File: config.mk
export PLATFORM = ihp-sg13g2
export DESIGN_NAME = msd_seq_core_flat
export DESIGN_NICKNAME = d
export VERILOG_FILES = /design/src/rtl/msd_pkg.sv /design/src/rtl/msd_seq_core_if.sv /design/src/rtl/msd_sign_fix.sv /design/src/rtl/msd_seq_core.sv /design/src/flat_wrapper.sv
export SDC_FILE = /design/constraint.sdc
export NUM_CORES = 1
export LEC_CHECK = 0
export BUFFER_PORTS_ARGS = -buffer_cell sg13g2_buf_2
export CAP_MARGIN = 15
export CORE_UTILIZATION = 35
export DETAILED_ROUTE_END_ITERATION = 16
export PLACE_DENSITY = 0.52
export SLEW_MARGIN = 20
export SYNTH_ARGS = -nofsm -noshare
export SYNTH_HDL_FRONTEND = slang
export SYNTH_SLANG_ARGS = --single-unit
File: constraint.sdc
create_clock -name clk -period 2.5 [get_ports clk]
set_input_delay 0.125 -clock clk [delete_from_list [all_inputs] [get_ports clk]]
set_output_delay 0.125 -clock clk [all_outputs]
set_load 0.005 [all_outputs]
File: src/rtl/msd_pkg.sv
// Shared types for the sequential multiply/divide/square-root engine.
package msd_pkg;

    typedef enum logic [1:0] {
        OP_MUL  = 2'b00,
        OP_DIV  = 2'b01,
        OP_SQRT = 2'b10,
        OP_RSVD = 2'b11
    } opcode_t;

    typedef enum logic [2:0] {
        StIdle,
        StWaitX,
        StWaitY,
        StCalc,
        StDone
    } state_t;

    // SQRT retires two radicand bits per iteration, MUL/DIV one.
    function automatic int unsigned iter_count(opcode_t op, int unsigned width);
        return (op == OP_SQRT) ? width / 2 : width;
    endfunction

endpackage

File: src/rtl/msd_seq_core_if.sv
// Operand-entry and result bus of the MSD engine.
interface msd_seq_core_if #(
    parameter int unsigned WIDTH = 16
);
    logic             start;
    logic             load;
    logic [1:0]       opcode;
    logic [WIDTH-1:0] data_in;
    logic [WIDTH-1:0] result;
    logic [WIDTH-1:0] residue;
    logic             ready;
    logic             error;
    logic             busy;
    logic             load_x;
    logic             load_y;

    modport master (
        output start, load, opcode, data_in,
        input  result, residue, ready, error, busy, load_x, load_y
    );

    modport slave (
        input  start, load, opcode, data_in,
        output result, residue, ready, error, busy, load_x, load_y
    );
endinterface

File: src/rtl/msd_sign_fix.sv
// Conditional two's-complement negate; doubles as abs() when negate is the sign bit.
module msd_sign_fix #(
    parameter int unsigned WIDTH = 16
) (
    input  logic [WIDTH-1:0] value,
    input  logic             negate,
    output logic [WIDTH-1:0] result
);
    assign result = negate ? ((~value) + WIDTH'(1)) : value;
endmodule

File: src/rtl/msd_seq_core.sv
// Sequential MUL/DIV/SQRT engine: magnitude datapath, one result bit per CALC cycle,
// signs restored on the final iteration so outputs are registered on entry to DONE.
module msd_seq_core
    import msd_pkg::*;
#(
    parameter int unsigned WIDTH  = 16,
    parameter bit          SIGNED = 1'b1
) (
    input  logic           clk,
    input  logic           rst,
    msd_seq_core_if.slave  bus
);
    localparam int unsigned W2   = 2 * WIDTH;
    localparam int unsigned CntW = $clog2(WIDTH + 1);
    localparam logic [WIDTH-1:0] MinVal = {1'b1, {(WIDTH-1){1'b0}}};

    state_t            state_q, state_d;
    opcode_t           op_q, op_d;
    logic [CntW-1:0]   cnt_q, cnt_d;
    logic [W2-1:0]     acc_q, acc_d, acc_it;
    logic [WIDTH-1:0]  opa_q, opa_d, opa_it;
    logic              x_neg_q, x_neg_d, res_neg_q, res_neg_d, rem_neg_q, rem_neg_d;
    logic              ovf_q, ovf_d;
    logic [WIDTH-1:0]  result_q, result_d, residue_q, residue_d;
    logic              ready_q, ready_d, error_q, error_d;

    logic              in_neg;
    logic [WIDTH-1:0]  in_mag, quo_fix, rem_fix;
    logic [W2-1:0]     prod_fix;
    logic [WIDTH:0]    mul_sum, div_sh;
    logic [WIDTH+1:0]  sq_sh, sq_trial;
    logic              div_ge, sq_ge;

    assign in_neg = SIGNED && bus.data_in[WIDTH-1];

    msd_sign_fix #(.WIDTH(WIDTH)) u_abs_in (
        .value (bus.data_in),
        .negate(in_neg),
        .result(in_mag)
    );
    msd_sign_fix #(.WIDTH(W2)) u_fix_prod (
        .value (acc_it),
        .negate(res_neg_q),
        .result(prod_fix)
    );
    msd_sign_fix #(.WIDTH(WIDTH)) u_fix_quo (
        .value (acc_it[WIDTH-1:0]),
        .negate(res_neg_q),
        .result(quo_fix)
    );
    msd_sign_fix #(.WIDTH(WIDTH)) u_fix_rem (
        .value (acc_it[W2-1:WIDTH]),
        .negate(rem_neg_q),
        .result(rem_fix)
    );

    // One iteration. acc holds {hi, lo}: MUL {product hi, multiplier},
    // DIV {remainder, dividend/quotient}, SQRT {remainder, radicand}; opa is
    // multiplicand, divisor or partial root.
    always_comb begin
        acc_it   = acc_q;
        opa_it   = opa_q;
        mul_sum  = {1'b0, acc_q[W2-1:WIDTH]} + (acc_q[0] ? {1'b0, opa_q} : '0);
        div_sh   = acc_q[W2-1:WIDTH-1];
        div_ge   = div_sh >= {1'b0, opa_q};
        sq_sh    = acc_q[W2-1:WIDTH-2];
        sq_trial = {opa_q, 2'b01};
        sq_ge    = sq_sh >= sq_trial;
        case (op_q)
            OP_MUL:  acc_it = {mul_sum, acc_q[WIDTH-1:1]};
            OP_DIV:  acc_it = {div_ge ? WIDTH'(div_sh - {1'b0, opa_q}) : div_sh[WIDTH-1:0],
                               acc_q[WIDTH-2:0], div_ge};
            OP_SQRT: begin
                acc_it = {sq_ge ? WIDTH'(sq_sh - sq_trial) : sq_sh[WIDTH-1:0],
                          acc_q[WIDTH-3:0], 2'b00};
                opa_it = {opa_q[WIDTH-2:0], sq_ge};
            end
            default: ;
        endcase
    end

    always_comb begin
        state_d   = state_q;
        op_d      = op_q;
        cnt_d     = cnt_q;
        acc_d     = acc_q;
        opa_d     = opa_q;
        x_neg_d   = x_neg_q;
        res_neg_d = res_neg_q;
        rem_neg_d = rem_neg_q;
        ovf_d     = ovf_q;
        result_d  = result_q;
        residue_d = residue_q;
        ready_d   = ready_q;
        error_d   = error_q;
        unique case (state_q)
            StIdle, StDone: begin
                if (bus.start) begin
                    op_d    = opcode_t'(bus.opcode);
                    ready_d = 1'b0;
                    error_d = 1'b0;
                    if (opcode_t'(bus.opcode) == OP_RSVD) begin
                        state_d   = StDone;
                        ready_d   = 1'b1;
                        error_d   = 1'b1;
                        result_d  = '0;
                        residue_d = '0;
                    end else begin
                        state_d = StWaitX;
                    end
                end
            end
            StWaitX: begin
                if (bus.load) begin
                    x_neg_d = in_neg;
                    opa_d   = in_mag;
                    if (op_q == OP_SQRT) begin
                        if (in_neg) begin
                            state_d   = StDone;
                            ready_d   = 1'b1;
                            error_d   = 1'b1;
                            result_d  = '0;
                            residue_d = '0;
                        end else begin
                            acc_d   = {{WIDTH{1'b0}}, bus.data_in};
                            opa_d   = '0;
                            cnt_d   = CntW'(iter_count(op_q, WIDTH));
                            state_d = StCalc;
                        end
                    end else begin
                        state_d = StWaitY;
                    end
                end
            end
            StWaitY: begin
                if (bus.load) begin
                    if (op_q == OP_DIV && in_mag == '0) begin
                        state_d   = StDone;
                        ready_d   = 1'b1;
                        error_d   = 1'b1;
                        result_d  = '0;
                        residue_d = '0;
                    end else begin
                        state_d   = StCalc;
                        cnt_d     = CntW'(iter_count(op_q, WIDTH));
                        res_neg_d = x_neg_q ^ in_neg;
                        rem_neg_d = x_neg_q;
                        // MIN / -1 overflows the quotient; it still runs and wraps.
                        ovf_d     = (op_q == OP_DIV) && x_neg_q && (opa_q == MinVal)
                                    && (bus.data_in == '1);
                        if (op_q == OP_DIV) begin
                            acc_d = {{WIDTH{1'b0}}, opa_q};
                            opa_d = in_mag;
                        end else begin
                            acc_d = {{WIDTH{1'b0}}, in_mag};
                        end
                    end
                end
            end
            StCalc: begin
                acc_d = acc_it;
                opa_d = opa_it;
                cnt_d = cnt_q - CntW'(1);
                if (cnt_q == CntW'(1)) begin
                    state_d = StDone;
                    ready_d = 1'b1;
                    case (op_q)
                        OP_MUL: {residue_d, result_d} = prod_fix;
                        OP_DIV: begin
                            result_d  = quo_fix;
                            residue_d = rem_fix;
                            error_d   = ovf_q;
                        end
                        default: begin
                            result_d  = opa_it;
                            residue_d = acc_it[W2-1:WIDTH];
                        end
                    endcase
                end
            end
            default: state_d = StIdle;
        endcase
    end

    always_ff @(posedge clk or posedge rst) begin
        if (rst) begin
            state_q   <= StIdle;
            op_q      <= OP_MUL;
            cnt_q     <= '0;
            acc_q     <= '0;
            opa_q     <= '0;
            x_neg_q   <= 1'b0;
            res_neg_q <= 1'b0;
            rem_neg_q <= 1'b0;
            ovf_q     <= 1'b0;
            result_q  <= '0;
            residue_q <= '0;
            ready_q   <= 1'b0;
            error_q   <= 1'b0;
        end else begin
            state_q   <= state_d;
            op_q      <= op_d;
            cnt_q     <= cnt_d;
            acc_q     <= acc_d;
            opa_q     <= opa_d;
            x_neg_q   <= x_neg_d;
            res_neg_q <= res_neg_d;
            rem_neg_q <= rem_neg_d;
            ovf_q     <= ovf_d;
            result_q  <= result_d;
            residue_q <= residue_d;
            ready_q   <= ready_d;
            error_q   <= error_d;
        end
    end

    assign bus.result  = result_q;
    assign bus.residue = residue_q;
    assign bus.ready   = ready_q;
    assign bus.error   = error_q;
    assign bus.busy    = (state_q == StWaitX) || (state_q == StWaitY) || (state_q == StCalc);
    assign bus.load_x  = (state_q == StWaitX);
    assign bus.load_y  = (state_q == StWaitY);

endmodule

File: src/flat_wrapper.sv
// flat-port wrapper written by rule: the top's interface ports become plain ports
module msd_seq_core_flat import msd_pkg::*;
#(
    parameter int unsigned WIDTH  = 16,
    parameter bit          SIGNED = 1'b1
)
  (clk, rst, bus_start, bus_load, bus_opcode, bus_data_in, bus_result, bus_residue, bus_ready, bus_error, bus_busy, bus_load_x, bus_load_y);
  msd_seq_core_if #(.WIDTH(WIDTH)) bus_i ();
  input  logic clk;
  input  logic rst;
  input wire logic [$bits(bus_i.start)-1:0] bus_start;
  input wire logic [$bits(bus_i.load)-1:0] bus_load;
  input wire logic [$bits(bus_i.opcode)-1:0] bus_opcode;
  input wire logic [$bits(bus_i.data_in)-1:0] bus_data_in;
  output wire logic [$bits(bus_i.result)-1:0] bus_result;
  output wire logic [$bits(bus_i.residue)-1:0] bus_residue;
  output wire logic [$bits(bus_i.ready)-1:0] bus_ready;
  output wire logic [$bits(bus_i.error)-1:0] bus_error;
  output wire logic [$bits(bus_i.busy)-1:0] bus_busy;
  output wire logic [$bits(bus_i.load_x)-1:0] bus_load_x;
  output wire logic [$bits(bus_i.load_y)-1:0] bus_load_y;
  assign bus_i.start = bus_start;
  assign bus_i.load = bus_load;
  assign bus_i.opcode = bus_opcode;
  assign bus_i.data_in = bus_data_in;
  assign bus_result = bus_i.result;
  assign bus_residue = bus_i.residue;
  assign bus_ready = bus_i.ready;
  assign bus_error = bus_i.error;
  assign bus_busy = bus_i.busy;
  assign bus_load_x = bus_i.load_x;
  assign bus_load_y = bus_i.load_y;
  msd_seq_core #(.WIDTH(WIDTH), .SIGNED(SIGNED)) u_core (.clk(clk), .rst(rst), .bus(bus_i));
endmodule
Word-level counts from Yosys, hierarchy flattened. Cells that the tools add are included.

Equality and inequality tests: 22. Bitwise gates (word level): 6. Reduce and logical (&&, ||, !) cells: 21. Add/subtract/negate cells: 8. Order comparisons: 2. Mux-type cells: 64.

Operators with widths (number): $mux W16 (23); $mux W32 (6); $pmux W32 S3 (2); $pmux W16 S4 (2); $pmux W16 S2 (2); $add A16 B1 Y16 const B (3); $not A16 Y16 (3); $pmux W16 S3 (1); $add A32 B1 Y32 const B (1); $eq A16 B16 Y1 const B (2); $not A32 Y32 (1); $sub A16 B16 Y16 (2); $mux W5 (6); $mux W3 (8); $ge A18 B18 Y1 (1); $reduce_and A9 Y1 (2); $add A16 B16 Y17 (1); $ge A17 B16 Y1 (1); $logic_not A16 Y1 (1); $pmux W5 S3 (1); $ne A2 B1 Y1 const B (6); $ne A2 B2 Y1 const B (6); $pmux W3 S4 (1); $mux W1 (10); 23 further kinds (31).

Logic and storage cells: 136. Input bits: 22. Register bits after elaboration: 96.

Longest topological paths before layout. Gate-level depths: netlist of the first run.

Depth after elaboration: 9. Mapped depth: 20. Gate-level depth less buffers: 15.

Modules after synthesis. A second synthesis of the first run with hierarchy kept.

Cells, all modules: 1552. Area total of the unflattened synthesis: 19512.5 um^2.

Modules (own cells, without submodules): msd_seq_core (cells each 1310, instances 1, area an instance 16874.4 um^2); msd_sign_fix at u_core.u_abs_in ... (cells each 48, instances 3, area an instance 511.7 um^2); msd_sign_fix at u_core.u_fix_prod (cells each 98, instances 1, area an instance 1103.2 um^2).

Least setup slack after synthesis of the first run. Ideal clock, no wire load.

Path type: flip-flop to flip-flop. Start: register u_core.opa_q[1]. End: register u_core.residue_q[12], in the netlist u_core.bus.residue[12]. Clock period less this slack: 2.560 ns. Setup slack: -0.060 ns. Stages on the path, launching flop included: 17. Required time: 2.381 ns. Arrival time: 2.442 ns. Library setup time: 0.119 ns. Cell sequence: dfrbpq_1 -> buf_8 -> nor2b_1 -> o21ai_1 -> a221oi_1 -> o21ai_1 -> a21o_1 -> a21o_1 -> mux2_1 -> a221oi_1 -> nand3_1 -> nor4_2 -> nand3_1 -> o21ai_1 -> nand3_1 -> mux2_1 -> a21o_1.

Cells in the longest elaborated chain, start to end: 9. Elaborated cells on any way between the ends: 18. Those cells by class: add/sub: 5; order compare: 2; mux: 9; bitwise: 2.

Ends and longest elaborated chain: start: declaration (line msd_seq_core.sv:21) `logic [WIDTH-1:0] opa_q, opa_d, opa_it;`; start signal: assignment (line msd_seq_core.sv:205) `opa_q <= opa_d;`; $mux W16, or another cell as far along (line msd_seq_core.sv:63) `mul_sum = {1'b0, acc_q[W2-1:WIDTH]} + (acc_q[0] ? {1'b0, opa_q} : '0);`; $add A16 B16 Y17, or another cell as far along (line msd_seq_core.sv:63); $pmux W32 S3 * (line msd_seq_core.sv:69) `case (op_q)`; $not A32 Y32 / $not A16 Y16 (equally long branches) (line msd_sign_fix.sv:9) `assign result = negate ? ((~value) + WIDTH'(1)) : value;`; $add A32 B1 Y32 / $add A16 B1 Y16 (equally long branches) (line msd_sign_fix.sv:9); $mux W32 / $mux W16 (equally long branches) (line msd_sign_fix.sv:9); $pmux W16 S2 * (line msd_seq_core.sv:167) `case (op_q)`; $mux W16 * (line msd_seq_core.sv:164) `if (cnt_q == CntW'(1)) begin`; $pmux W16 S4 * (line msd_seq_core.sv:96) `unique case (state_q)`; end signal: assignment (line msd_seq_core.sv:211) `residue_q <= residue_d;`; end: declaration (line msd_seq_core.sv:24) `logic [WIDTH-1:0] result_q, result_d, residue_q, residue_d;`.

Mark *: on every way between the ends. The rest lies on a longest branch, timed or not. The select of a mux whose other input is x is not followed. A chain may end at the register's enable or synchronous reset.

Worst setup path in the final report of the first run.
Start: register u_core.opa_q[0]. End: register u_core.residue_q[15], in the netlist u_core.bus.residue[15].

The elaborated chain is that of the path after synthesis.

==> out/summary.txt, run 1 <==
Delay of the slowest critical-path stage: 210 ps
Ant. Diodes: 0
Yosys reg bits: 96
Core Region: 0.0533 mm2
Final #Nets: 1923
# H-tree levels: 4
Die ar.: 0.0713 mm2
Final min period: 2800 ps
GRT Metal2 Usage: 0.267
Initial Util: 0.353
Outcome: complete, but fails checks
Row count: 61
Detail Placement HPWL: 48.6 mm
WP data arrival: 2970 ps
Die width: 267 um
ANT nets after route: 0
Hold depth: 2
Most common flop cell mapped by yosys: dfrbpq_1
Switching Share: 0.449
Fraction of layout cells with a size suffix above 1: 0.131
Comb power frac: 0.656
CTS sink count: 96
Most frequent cells in the layout: 402 x buf_1, 190 x o21ai_1, 186 x nand2_1
Vias in the first global route: 12100
Router iterations before antenna repair: 5
CP Cell Sequence: buf_2 -> nor2b_2 -> o21ai_1 -> a221oi_1 -> buf_2 -> o21ai_1 -> buf_2 -> a21o_2 -> a21oi_2 -> buf_8 -> buf_1 -> or3_1 -> a21oi_1 -> or3_1 -> nor4_2 -> buf_2 -> nand4_1 -> nor4_2 -> a21oi_2 -> xor2_1 -> o21ai_1
Syn. warnings: 1
Clk Latency, worst-skew pair: 310 ps
Slew Viols, Final: 0
GR Util Metal3: 0.168
GRT Metal4 Usage: 0.00246
Max-cap violations: 0
Number of I/O pins: 59
Most Used Layer, Global Route: Metal2
Worst-path clk slew: 30 ps
Hold Path Sink: u_core.op_q[1]
CP top delay family: simple AND/OR/NAND/NOR gates
Seq pwr share: 0.237
Rel. slew slack: 0.832
Bufs and invs on worst path: 6
DR vias/cell: 6.63
VDD IR max: 16300 uV
RSZ-0062 raised after global routing: yes
I/O Buffers: 58
Avg Inst Size Synth: 12.6 um2
Residual DRC count: 0
CP Launch Type: flip-flop
Post-Syn Nets: 1517
Final Hold Fails: 0
CP required: 2670 ps
Commonest non-fill, non-tap cell in the layout: buf_1
Global-route usage over all layers: 0.107
NetSw: 6.31 mW
Largest net degree at the start of global routing: 17
Cells after synthesis: 1495
R2R Setup Slk: -300 ps
Sequential area share after synthesis: 0.249
Worst setup EP type: flip-flop
Tcrit/Tclk final: 1.12
Max Clock Skew: 14.4 ps
Utilization after layout: 0.429
Hold Path Class: primary input to flip-flop
Placer congestion estimate: 0.504
Root buf cell: buf_8
Area growth syn-to-layout: 21.5%
Worst-path maximum fanout: 4
Via count: 12600
Pleak: 1990 nW
Crit Path Class: flip-flop to flip-flop
Cells on worst reg2reg path: 21
Final WL: 59.4 mm
TritonCTS clock tree: done
Initial drt markers: 907
Initial antenna violation count: 0
Most frequent CP cell: buf_2
Clock network power share: 0.107
Post-Syn Area: 0.0189 mm2
Least-Margin Pin Slew: 422 ps
Setup ws final: -303 ps
Die H: 267 um
Distinct cells, synth: 36
Clk buf depth: 2
Failing checks: fanout limit, setup timing
Tap cells: 0
Worst min-delay path startpoint: bus_opcode[1]
PD cells: 613 mW/mm2
Final setup fails: 28
Total grt overflow: 0
Slowest cell on the critical path: nor4_2
Max-fanout violation count: 1
Hold WS: 28.2 ps
First-pass GRT wire length: 88.7 mm
Worst r2r dst: u_core.bus.residue[15]
Internal power: 7.73 mW
Num CTS Buffers: 17
Worst r2r src: u_core.opa_q[0]
Wire per inst: 31.3 um
Max Freq: 0.357 GHz
==> state kept, by name, summed over array words and instances (netlist names) <==
signal,count
u_core.op_q,2
u_core.bus.ready,1
u_core.cnt_q,5
u_core.ovf_q,1
u_core.bus.result,16
u_core.rem_neg_q,1
u_core.bus.error,1
u_core.opa_q,16
u_core.bus.residue,16
u_core.res_neg_q,1
u_core.state_q,3
u_core.acc_q,32
u_core.x_neg_q,1
==> cell type report <==
| class | count | area [um2] |
|---|---|---|
| Sequential cell | 96 | 4730 |
| Clock buffer | 17 | 749 |
| Inverter | 66 | 365 |
| Fill cell | 3503 | 30400 |
| Timing Repair Buffer | 552 | 4520 |
| Multi-Input combinational cell | 1168 | 12500 |
==> synthesized netlist by cell type (6+ instances only) <==
library cell  number  area share
a221oi_1          50       0.038
nor4_1            29       0.017
xnor2_1           78       0.060
nand4_1           24       0.014
or3_1             18       0.012
o21ai_1          190       0.091
nor3_1            30       0.014
nand2b_1          37       0.018
buf_1            102       0.039
mux4_1            17       0.034
xor2_1            33       0.025
and2_1            20      0.0096
and3_1            10      0.0067
buf_4             29       0.022
inv_1             63       0.018
a21oi_1           84       0.040
nor2_1            97       0.037
mux2_1            21       0.020
a21o_1            33       0.022
a22oi_1           65       0.037
nand3_1           60       0.029
nand2_1          193       0.074
nand3b_1           6      0.0040
or2_1             18      0.0087
buf_8              6      0.0075
buf_2             28       0.013
or4_1              6      0.0046
dfrbpq_1          96        0.25
nor2b_1           32       0.015
==> through the flow <==
stage	setup slack, ps	TNS (ps)	area (um2)	instances	power [mW]
2_1_floorplan	-58.4	-58.4	18900	1495	8.72
3_3_place_gp	-303	-5800	21200	1826	11.7
3_5_place_dp	-372	-7110	21200	1826	11.8
4_1_cts	-223	-2620	22600	1896	13.8
5_1_grt	-525	-10190	22900	1899	15.0
6_report	-303	-4850	22900	1899	14.0
==> power groups by stage <==
stage / combinational (mW) / clock, mW / sequential, mW
floorplan: 5.64 / 0 / 3.08
global placement: 8.40 / 0 / 3.32
detailed placement: 8.44 / 0 / 3.33
CTS: 8.93 / 1.51 / 3.32
global route: 10.1 / 1.57 / 3.39
finish: 9.21 / 1.50 / 3.33
==> cells by family after synthesis <==
kind of cell,after synthesis,synth area share
flip-flops,96,0.249
AO/OA/AOI/OAI,425,0.232
XOR/XNOR,111,0.0855
AND/OR/NAND/NOR,594,0.276
multiplexers,38,0.0546
buffers and inverters,231,0.102
==> worst max-delay path by stage <==
| stage | start | end | cells after the start |
|---|---|---|---|
| floorplan | u_core.opa_q[1] | u_core.bus.residue[12] | 16 |
| global placement | u_core.acc_q[19] | u_core.bus.residue[15] | 18 |
| detailed placement | u_core.acc_q[17] | u_core.bus.residue[14] | 20 |
| CTS | u_core.opa_q[0] | u_core.bus.residue[14] | 17 |
| global route | u_core.opa_q[0] | u_core.bus.residue[15] | 19 |
| finish | u_core.opa_q[0] | u_core.bus.residue[15] | 21 |
==> per-layer routing <==
layer	wire length [um]	vias to the layer above
Metal1	-	6144
Metal2	29300	5874
Metal3	26100	550
Metal4	3880	17
Metal5	77	-
==> worst reg2reg max path, stage by stage (launching register included) <==
cell and delay (ps):
dfrbpq_2 190, buf_2 80, nor2b_2 110, o21ai_1 100
a221oi_1 150, buf_2 120, o21ai_1 70, buf_2 100
a21o_2 170, a21oi_2 110, buf_8 100, buf_1 80
or3_1 90, a21oi_1 80, or3_1 170, nor4_2 210
buf_2 140, nand4_1 130, nor4_2 180, a21oi_2 90
xor2_1 120, o21ai_1 90
==> timing repair <==
| item | 4_1_cts | 5_1_grt |
|---|---|---|
| setup buffers | 57 | 19 |
| setup endpoints to repair | 29 | 34 |
| endpoints found under the hold margin | 1 | 0 |
| gates resized for setup | 64 | 50 |
| hold buffers | 1 | 0 |
| pin swaps | 62 | 53 |
(Power assumes the default switching activity.)
==> inputs of run 2 (changes only) <==
--- a/config.mk
+++ b/config.mk
@@ -9,7 +9,7 @@
 export CAP_MARGIN = 15
 export CORE_UTILIZATION = 35
 export DETAILED_ROUTE_END_ITERATION = 16
-export PLACE_DENSITY = 0.52
+export PLACE_DENSITY = 0.5
 export SLEW_MARGIN = 20
 export SYNTH_ARGS = -nofsm -noshare
 export SYNTH_HDL_FRONTEND = slang
==> constraint.sdc (replaced) <==
create_clock -name clk -period 2.7 [get_ports clk]
set_input_delay 0.135 -clock clk [delete_from_list [all_inputs] [get_ports clk]]
set_output_delay 0.135 -clock clk [all_outputs]
set_load 0.005 [all_outputs]
==> run 2 against run 1 <==
The flow still finishes with violations (fanout limit, setup timing). Hold slack improved by 8.4 ps. Wire length is 1.1% lower. Global-route usage decreased by 0.12 points. Combinational power fell by 10%. Clock power shrank 8%. Largest cell class unchanged.
==> out/summary.txt, run 2 (same netlist as run 1, synthesis figures left out) <==
Outcome: complete, but fails checks (unchanged)
Failing checks: fanout limit, setup timing (unchanged)
RSZ-0062 raised after global routing: yes (unchanged)
Slowest cell on the critical path: dfrbpq_2 (was nor4_2)
Final Hold Fails: 0 (unchanged)
Pleak: 2010 nW (was 1990 nW)
Final WL: 58.8 mm (was 59.4 mm)
Die ar.: 0.0713 mm2 (unchanged)
Max FFs per register: 32 (unchanged)
Internal power: 7.00 mW (was 7.73 mW)
Total grt overflow: 0 (unchanged)
Residual DRC count: 0 (unchanged)
Final setup fails: 10 (was 28)
Comb power frac: 0.649 (was 0.656)
Tap cells: 0 (unchanged)
Least-Margin Pin Slew: 423 ps (was 422 ps)
Ant. Diodes: 0 (unchanged)
Row count: 61 (unchanged)
Fraction of layout cells with a size suffix above 1: 0.113 (was 0.131)
Routed length on Metal2: 29.0 mm (was 29.3 mm)
Max-cap violations: 0 (unchanged)
Dpl ws: -320 ps (was -372 ps)
DR vias/cell: 6.68 (was 6.63)
CP required: 2880 ps (was 2670 ps)
Cell area after layout: 0.0223 mm2 (was 0.0229 mm2)
Rel. slew slack: 0.831 (was 0.832)
CTS sink count: 96 (unchanged)
Vias in the first global route: 12000 (was 12100)
NetSw: 5.76 mW (was 6.31 mW)
Area growth syn-to-layout: 18.5% (was 21.5%)
Setup ws final: -122 ps (was -303 ps)
Via count: 12300 (was 12600)
Die width: 267 um (unchanged)
Largest net degree at the start of global routing: 17 (unchanged)
Initial drt markers: 967 (was 907)
Root buf cell: buf_8 (unchanged)
Worst r2r src: u_core.acc_q[16] (was u_core.opa_q[0])
Seq pwr share: 0.243 (was 0.237)
Initial Util: 0.353 (unchanged)
Number of I/O pins: 59 (unchanged)
Worst-path maximum fanout: 5 (was 4)
Hold Path Class: primary input to flip-flop (unchanged)
Clk Latency, worst-skew pair: 310 ps (about the same)
Metal3 wire length: 26.2 mm (was 26.1 mm)
TritonCTS clock tree: done (unchanged)
Final setup TNS: -660 ps (was -4850 ps)
Biggest register: u_core.acc_q (unchanged)
CP Cell Sequence: buf_8 -> nor2b_1 -> o21ai_1 -> buf_2 -> a221oi_1 -> buf_2 -> o21ai_1 -> a21o_1 -> a21o_1 -> mux2_1 -> a221oi_1 -> nand3_1 -> nor4_2 -> buf_2 -> buf_1 -> nand4_1 -> nor4_2 -> a21oi_1 -> xor2_1 -> o21ai_1 (was buf_2 -> nor2b_2 -> o21ai_1 -> a221oi_1 -> buf_2 -> o21ai_1 -> buf_2 -> a21o_2 -> a21oi_2 -> buf_8 -> buf_1 -> or3_1 -> a21oi_1 -> or3_1 -> nor4_2 -> buf_2 -> nand4_1 -> nor4_2 -> a21oi_2 -> xor2_1 -> o21ai_1)
Commonest non-fill, non-tap cell in the layout: buf_1 (unchanged)
Core Region: 0.0533 mm2 (unchanged)
Metal4 routed WL: 3.58 mm (was 3.88 mm)
Global-route usage over all layers: 0.106 (was 0.107)
ANT nets after route: 0 (unchanged)
Placer congestion estimate: 0.517 (was 0.504)
Most frequent cells in the layout: 364 x buf_1, 191 x nand2_1, 190 x o21ai_1 (was 402 x buf_1, 190 x o21ai_1, 186 x nand2_1)
PD cells: 571 mW/mm2 (was 613 mW/mm2)
First-pass GRT wire length: 87.1 mm (was 88.7 mm)
Worst setup EP type: flip-flop (unchanged)
Detail Placement HPWL: 48.5 mm (was 48.6 mm)
Die H: 267 um (unchanged)
Clock network power share: 0.108 (was 0.107)
# H-tree levels: 4 (unchanged)
Placed inst area: 0.0209 mm2 (was 0.0212 mm2)
Crit path launch: u_core.acc_q[16] (was u_core.opa_q[0])
Switching Share: 0.452 (was 0.449)
Tcrit/Tclk final: 1.05 (was 1.12)
Router iterations before antenna repair: 4 (was 5)
I/O Buffers: 58 (unchanged)
Max Freq: 0.354 GHz (was 0.357 GHz)
Slew Viols, Final: 0 (unchanged)
Final min period: 2820 ps (was 2800 ps)
Max Clock Skew: 13.1 ps (was 14.4 ps)
Initial antenna violation count: 0 (unchanged)
Wire per inst: 31.8 um (was 31.3 um)
VDD IR max: 13400 uV (was 16300 uV)
Delay of the slowest critical-path stage: 210 ps (about the same)
Num CTS Buffers: 17 (unchanged)
Max-fanout violation count: 1 (unchanged)
CP Launch Type: flip-flop (unchanged)
Worst min-delay path startpoint: bus_opcode[1] (unchanged)
Worst-path clk slew: 30 ps (about the same)
Clk buf depth: 2 (unchanged)
WP data arrival: 3000 ps (was 2970 ps)
Crit Path Class: flip-flop to flip-flop (unchanged)
Final #Nets: 1871 (was 1923)
## run 2: cell count changes in the layout (fill, tap and decap cells not counted), sizes merged
cell	change
dlygate4sd3	-1
buf	-51
## run 2: critical path, delay by kind of cell, from the launching register on
family | cells | cell delay [ps]
AOI/OAI and AO/OA | 8 | 1050
xor gates and xnor gates | 1 | 110
buffers and inverters | 5 | 510
DFF | 1 | 210
muxes | 1 | 180
and+or+nand+nor | 5 | 620
## run 2: what timing repair did
| item | 4_1_cts | 5_1_grt |
|---|---|---|
| setup endpoints to repair | 26 | 26 |
| setup buffers | 40 | 19 |
| hold buffers | 0 | 0 |
| gates cloned | 0 | 0 |
| gates resized for setup | 24 | 40 |
| pin swaps | 34 | 48 |
## run 2: per-stage QoR
| step | util | hold slack [ps] | std cells | total power, mW |
|---|---|---|---|---|
| floorplan | - | 266 | 1495 | 8.07 |
| global placement | 0.392 | 275 | 1778 | 10.8 |
| detailed placement | 0.392 | 276 | 1778 | 10.9 |
| CTS | 0.414 | 6.95 | 1835 | 12.5 |
| global route | 0.419 | 7.59 | 1847 | 13.7 |
| finish | 0.419 | 36.6 | 1847 | 12.8 |
## run 2: final timing paths
check                                          to  slack (ps)  depth (start not counted)
max in group asynchronous         u_core.opa_q[7]        1640                          5
min                                u_core.op_q[1]          40                          2
min reg2reg                u_core.bus.residue[10]         280                          2
max                        u_core.bus.residue[15]        -120                         20
min in group asynchronous  u_core.bus.residue[14]         360                          3
max reg2reg                u_core.bus.residue[15]        -120                         20
## run 2: area by class of cell
class                   instances  area (um2)
flip-flops and latches         96        4720
repair buffers                500        4060
inverters                      66         367
multi-input cells            1168       12400
fillers                      3544       31000
clock buffers                  17         749
## run 2: power groups by stage
| stage | clock (mW) | combinational [mW] | sequential, mW |
|---|---|---|---|
| after CTS | 1.40 | 8.01 | 3.09 |
| after detailed placement | 0 | 7.75 | 3.10 |
| final | 1.38 | 8.28 | 3.10 |
| after global routing | 1.46 | 9.04 | 3.16 |
| after global placement | 0 | 7.74 | 3.10 |
| after floorplan | 0 | 5.23 | 2.85 |
## run 2: metal layers
layer | global-route usage | up-vias | part of all wire
Metal1 | - | 6041 | -
Metal2 | 0.259 | 5825 | 0.49
Metal3 | 0.170 | 475 | 0.45
Metal4 | 0.00372 | 4 | 0.061
Metal5 | 0 | - | 0.00063
==> inputs of run 3 (changes only) <==
--- a/config.mk
+++ b/config.mk
@@ -7,9 +7,10 @@
 export LEC_CHECK = 0
 export BUFFER_PORTS_ARGS = -buffer_cell sg13g2_buf_2
 export CAP_MARGIN = 15
-export CORE_UTILIZATION = 35
+export CORE_UTILIZATION = 58
 export DETAILED_ROUTE_END_ITERATION = 16
-export PLACE_DENSITY = 0.5
+export GPL_TIMING_DRIVEN = 0
+export PLACE_DENSITY = 0.8
 export SLEW_MARGIN = 20
 export SYNTH_ARGS = -nofsm -noshare
 export SYNTH_HDL_FRONTEND = slang
==> constraint.sdc (replaced) <==
create_clock -name clk -period 2.27 [get_ports clk]
set_input_delay 0.1135 -clock clk [delete_from_list [all_inputs] [get_ports clk]]
set_output_delay 0.1135 -clock clk [all_outputs]
set_load 0.005 [all_outputs]
==> run 3 against run 2 <==
The flow still finishes with violations (fanout limit, setup timing). Design area rose by 7.2%. Wire length up 9.0%. Critical path depth decreased by 1. Via count rose by 14%. Critical path type unchanged. Largest power group unchanged.
==> out/summary.txt, run 3 (same netlist as run 1, synthesis figures left out) <==
R2R Setup Slk: -800 ps (was -120 ps)
Pleak: 697 nW (was 2010 nW)
Final #Nets: 1884 (was 1871)
Worst-path maximum fanout: 8 (was 5)
Finished Layout Cells: 1860 (was 1847)
PD cells: 709 mW/mm2 (was 571 mW/mm2)
Commonest non-fill, non-tap cell in the layout: buf_1 (unchanged)
Initial Util: 0.590 (was 0.353)
Vias in the first global route: 12500 (was 12000)
Num CTS Buffers: 17 (unchanged)
Die H: 215 um (was 267 um)
Total grt overflow: 0 (unchanged)
Worst setup EP type: flip-flop (unchanged)
Tcrit/Tclk final: 1.35 (was 1.05)
Max-cap violations: 0 (unchanged)
Slew Viols, Final: 0 (unchanged)
Die ar.: 0.0464 mm2 (was 0.0713 mm2)
Router iterations before antenna repair: 5 (was 4)
Outcome: complete, but fails checks (unchanged)
Dpl ws: -1450 ps (was -320 ps)
Detail Placement HPWL: 46.3 mm (was 48.5 mm)
Placed inst area: 0.0204 mm2 (was 0.0209 mm2)
Number of I/O pins: 59 (unchanged)
Placer congestion estimate: 0.553 (was 0.517)
CP Capture Point: u_core.bus.residue[15] (unchanged)
Hold WS: 23.5 ps (was 36.6 ps)
Cell area after layout: 0.0239 mm2 (was 0.0223 mm2)
Residual DRC count: 0 (unchanged)
First-pass GRT wire length: 90.3 mm (was 87.1 mm)
Worst r2r src: u_core.acc_q[29] (was u_core.acc_q[16])
Crit Path Class: flip-flop to flip-flop (unchanged)
Max-fanout violation count: 1 (unchanged)
Via count: 14100 (was 12300)
Worst r2r dst: u_core.bus.residue[15] (unchanged)
Rel. slew slack: 0.824 (was 0.831)
Comb power frac: 0.697 (was 0.649)
GRT Metal2 Usage: 0.400 (was 0.259)
Cells on worst reg2reg path: 19 (was 20)
Die width: 215 um (was 267 um)
Clk buf depth: 2 (unchanged)
GRT Metal4 Usage: 0.0403 (was 0.00372)
VDD IR max: 16900 uV (was 13400 uV)
I/O Buffers: 41 (was 58)
Tap cells: 0 (unchanged)
Initial antenna violation count: 0 (unchanged)
Largest net degree at the start of global routing: 17 (unchanged)
Final Hold Fails: 0 (unchanged)
NetSw: 7.61 mW (was 5.76 mW)
DP Cell Count: 1669 (was 1778)
CP Launch Type: flip-flop (unchanged)
Fraction of layout cells with a size suffix above 1: 0.188 (was 0.113)
Final WL: 64.1 mm (was 58.8 mm)
Hold Path Class: primary input to flip-flop (unchanged)
Failing checks: fanout limit, setup timing (unchanged)
Biggest register: u_core.acc_q (unchanged)
Seq pwr share: 0.207 (was 0.243)
Root buf cell: buf_8 (unchanged)
Multi-input logic area: 0.0127 mm2 (was 0.0124 mm2)
Wire per inst: 34.4 um (was 31.8 um)
Max Freq: 0.325 GHz (was 0.354 GHz)
Clock network power share: 0.096 (was 0.108)
Switching Share: 0.448 (was 0.452)
TritonCTS clock tree: done (unchanged)
DR vias/cell: 7.57 (was 6.68)
Ant. Diodes: 0 (unchanged)
Max FFs per register: 32 (unchanged)
Row count: 47 (was 61)
Final setup fails: 41 (was 10)
WP data arrival: 3260 ps (was 3000 ps)
Setup ws final: -804 ps (was -122 ps)
GR Util Metal3: 0.266 (was 0.170)
# H-tree levels: 4 (unchanged)
Most frequent cells in the layout: 295 x buf_1, 190 x o21ai_1, 182 x nand2_1 (was 364 x buf_1, 191 x nand2_1, 190 x o21ai_1)
Max Clock Skew: 19.4 ps (was 13.1 ps)
Core Region: 0.0320 mm2 (was 0.0533 mm2)
Clk Latency, worst-skew pair: 320 ps (was 310 ps)
Global-route usage over all layers: 0.172 (was 0.106)
Final min period: 3070 ps (was 2820 ps)
Register area: 0.00473 mm2 (was 0.00472 mm2)
RSZ-0062 raised after global routing: yes (unchanged)
Most Used Layer, Global Route: Metal2 (unchanged)
CP required: 2460 ps (was 2880 ps)
Layout filler cell count: 1403 (was 3544)
Worst-path clk slew: 40 ps (was 30 ps)
Internal power: 9.38 mW (was 7.00 mW)
Utilization after layout: 0.749 (was 0.419)
Crit path launch: u_core.acc_q[29] (was u_core.acc_q[16])
ANT nets after route: 0 (unchanged)
Area growth syn-to-layout: 27.0% (was 18.5%)
Initial drt markers: 1688 (was 967)
Least-Margin Pin Slew: 442 ps (was 423 ps)
CTS sink count: 96 (unchanged)
## run 3: cell types whose count changed in the layout (fill, tap and decap cells not counted), sizes merged
cell	delta
buf	+13
## run 3: cell type report
type                       instances  share of cell area
clock buffer                      17              0.0313
sequential                        96               0.198
timing repair buffer             359               0.150
buffer                           154              0.0756
multi-input combinational       1168               0.530
inverter                          66              0.0160
## run 3: worst min path at each step
stage	start	depth (start not counted)	slack [ps]	to
after global placement	u_core.bus.result[1]	2	270	u_core.bus.result[1]
final	bus_opcode[0]	2	20	u_core.op_q[0]
after CTS	bus_opcode[0]	2	20	u_core.op_q[0]
after global routing	bus_opcode[0]	2	20	u_core.op_q[0]
after floorplan	bus_opcode[0]	1	240	u_core.op_q[0]
after detailed placement	u_core.bus.residue[4]	2	270	u_core.bus.residue[4]
## run 3: metrics by stage
step / power [mW] / TNS (ps)
after global placement: 11.8 / -71320
final: 17.0 / -17090
after floorplan: 9.66 / -1450
after CTS: 15.3 / -12220
after detailed placement: 12.4 / -53640
after global routing: 17.6 / -21620
## run 3: repair_timing
item,4_1_cts,5_1_grt
endpoints found under the setup margin,86,86
pin swaps,95,102
cloned,0,0
setup buffers,140,71
gates resized for setup,174,110
hold buffers,0,0
## run 3: power groups by stage
stage	Combinational [mW]	Clock, mW	Sequential [mW]
after floorplan	6.27	0	3.39
after global placement	8.37	0	3.46
after detailed placement	8.96	0	3.47
after CTS	10.2	1.62	3.49
after global routing	12.4	1.69	3.55
final	11.8	1.63	3.51
## run 3: metal layers
| layer | up-vias | wire length [um] |
|---|---|---|
| Metal3 | 1462 | 26400 |
| Metal1 | 6071 | - |
| Metal4 | 138 | 10600 |
| Metal2 | 6417 | 26300 |
| Metal5 | - | 835 |
## run 3: critical path: stages, from the launching register on
cell and delay, ps:
dfrbpq_1 180, buf_2 140, inv_1 160, a221oi_1 370
o21ai_1 150, a22oi_1 140, buf_4 130, buf_8 90
nand2b_1 80, nand3_1 80, a22oi_1 150, buf_2 130
nand3_1 140, nor4_2 240, buf_2 150, nand4_1 140
nor4_2 110, a21oi_1 120, xor2_1 140, o21ai_1 110
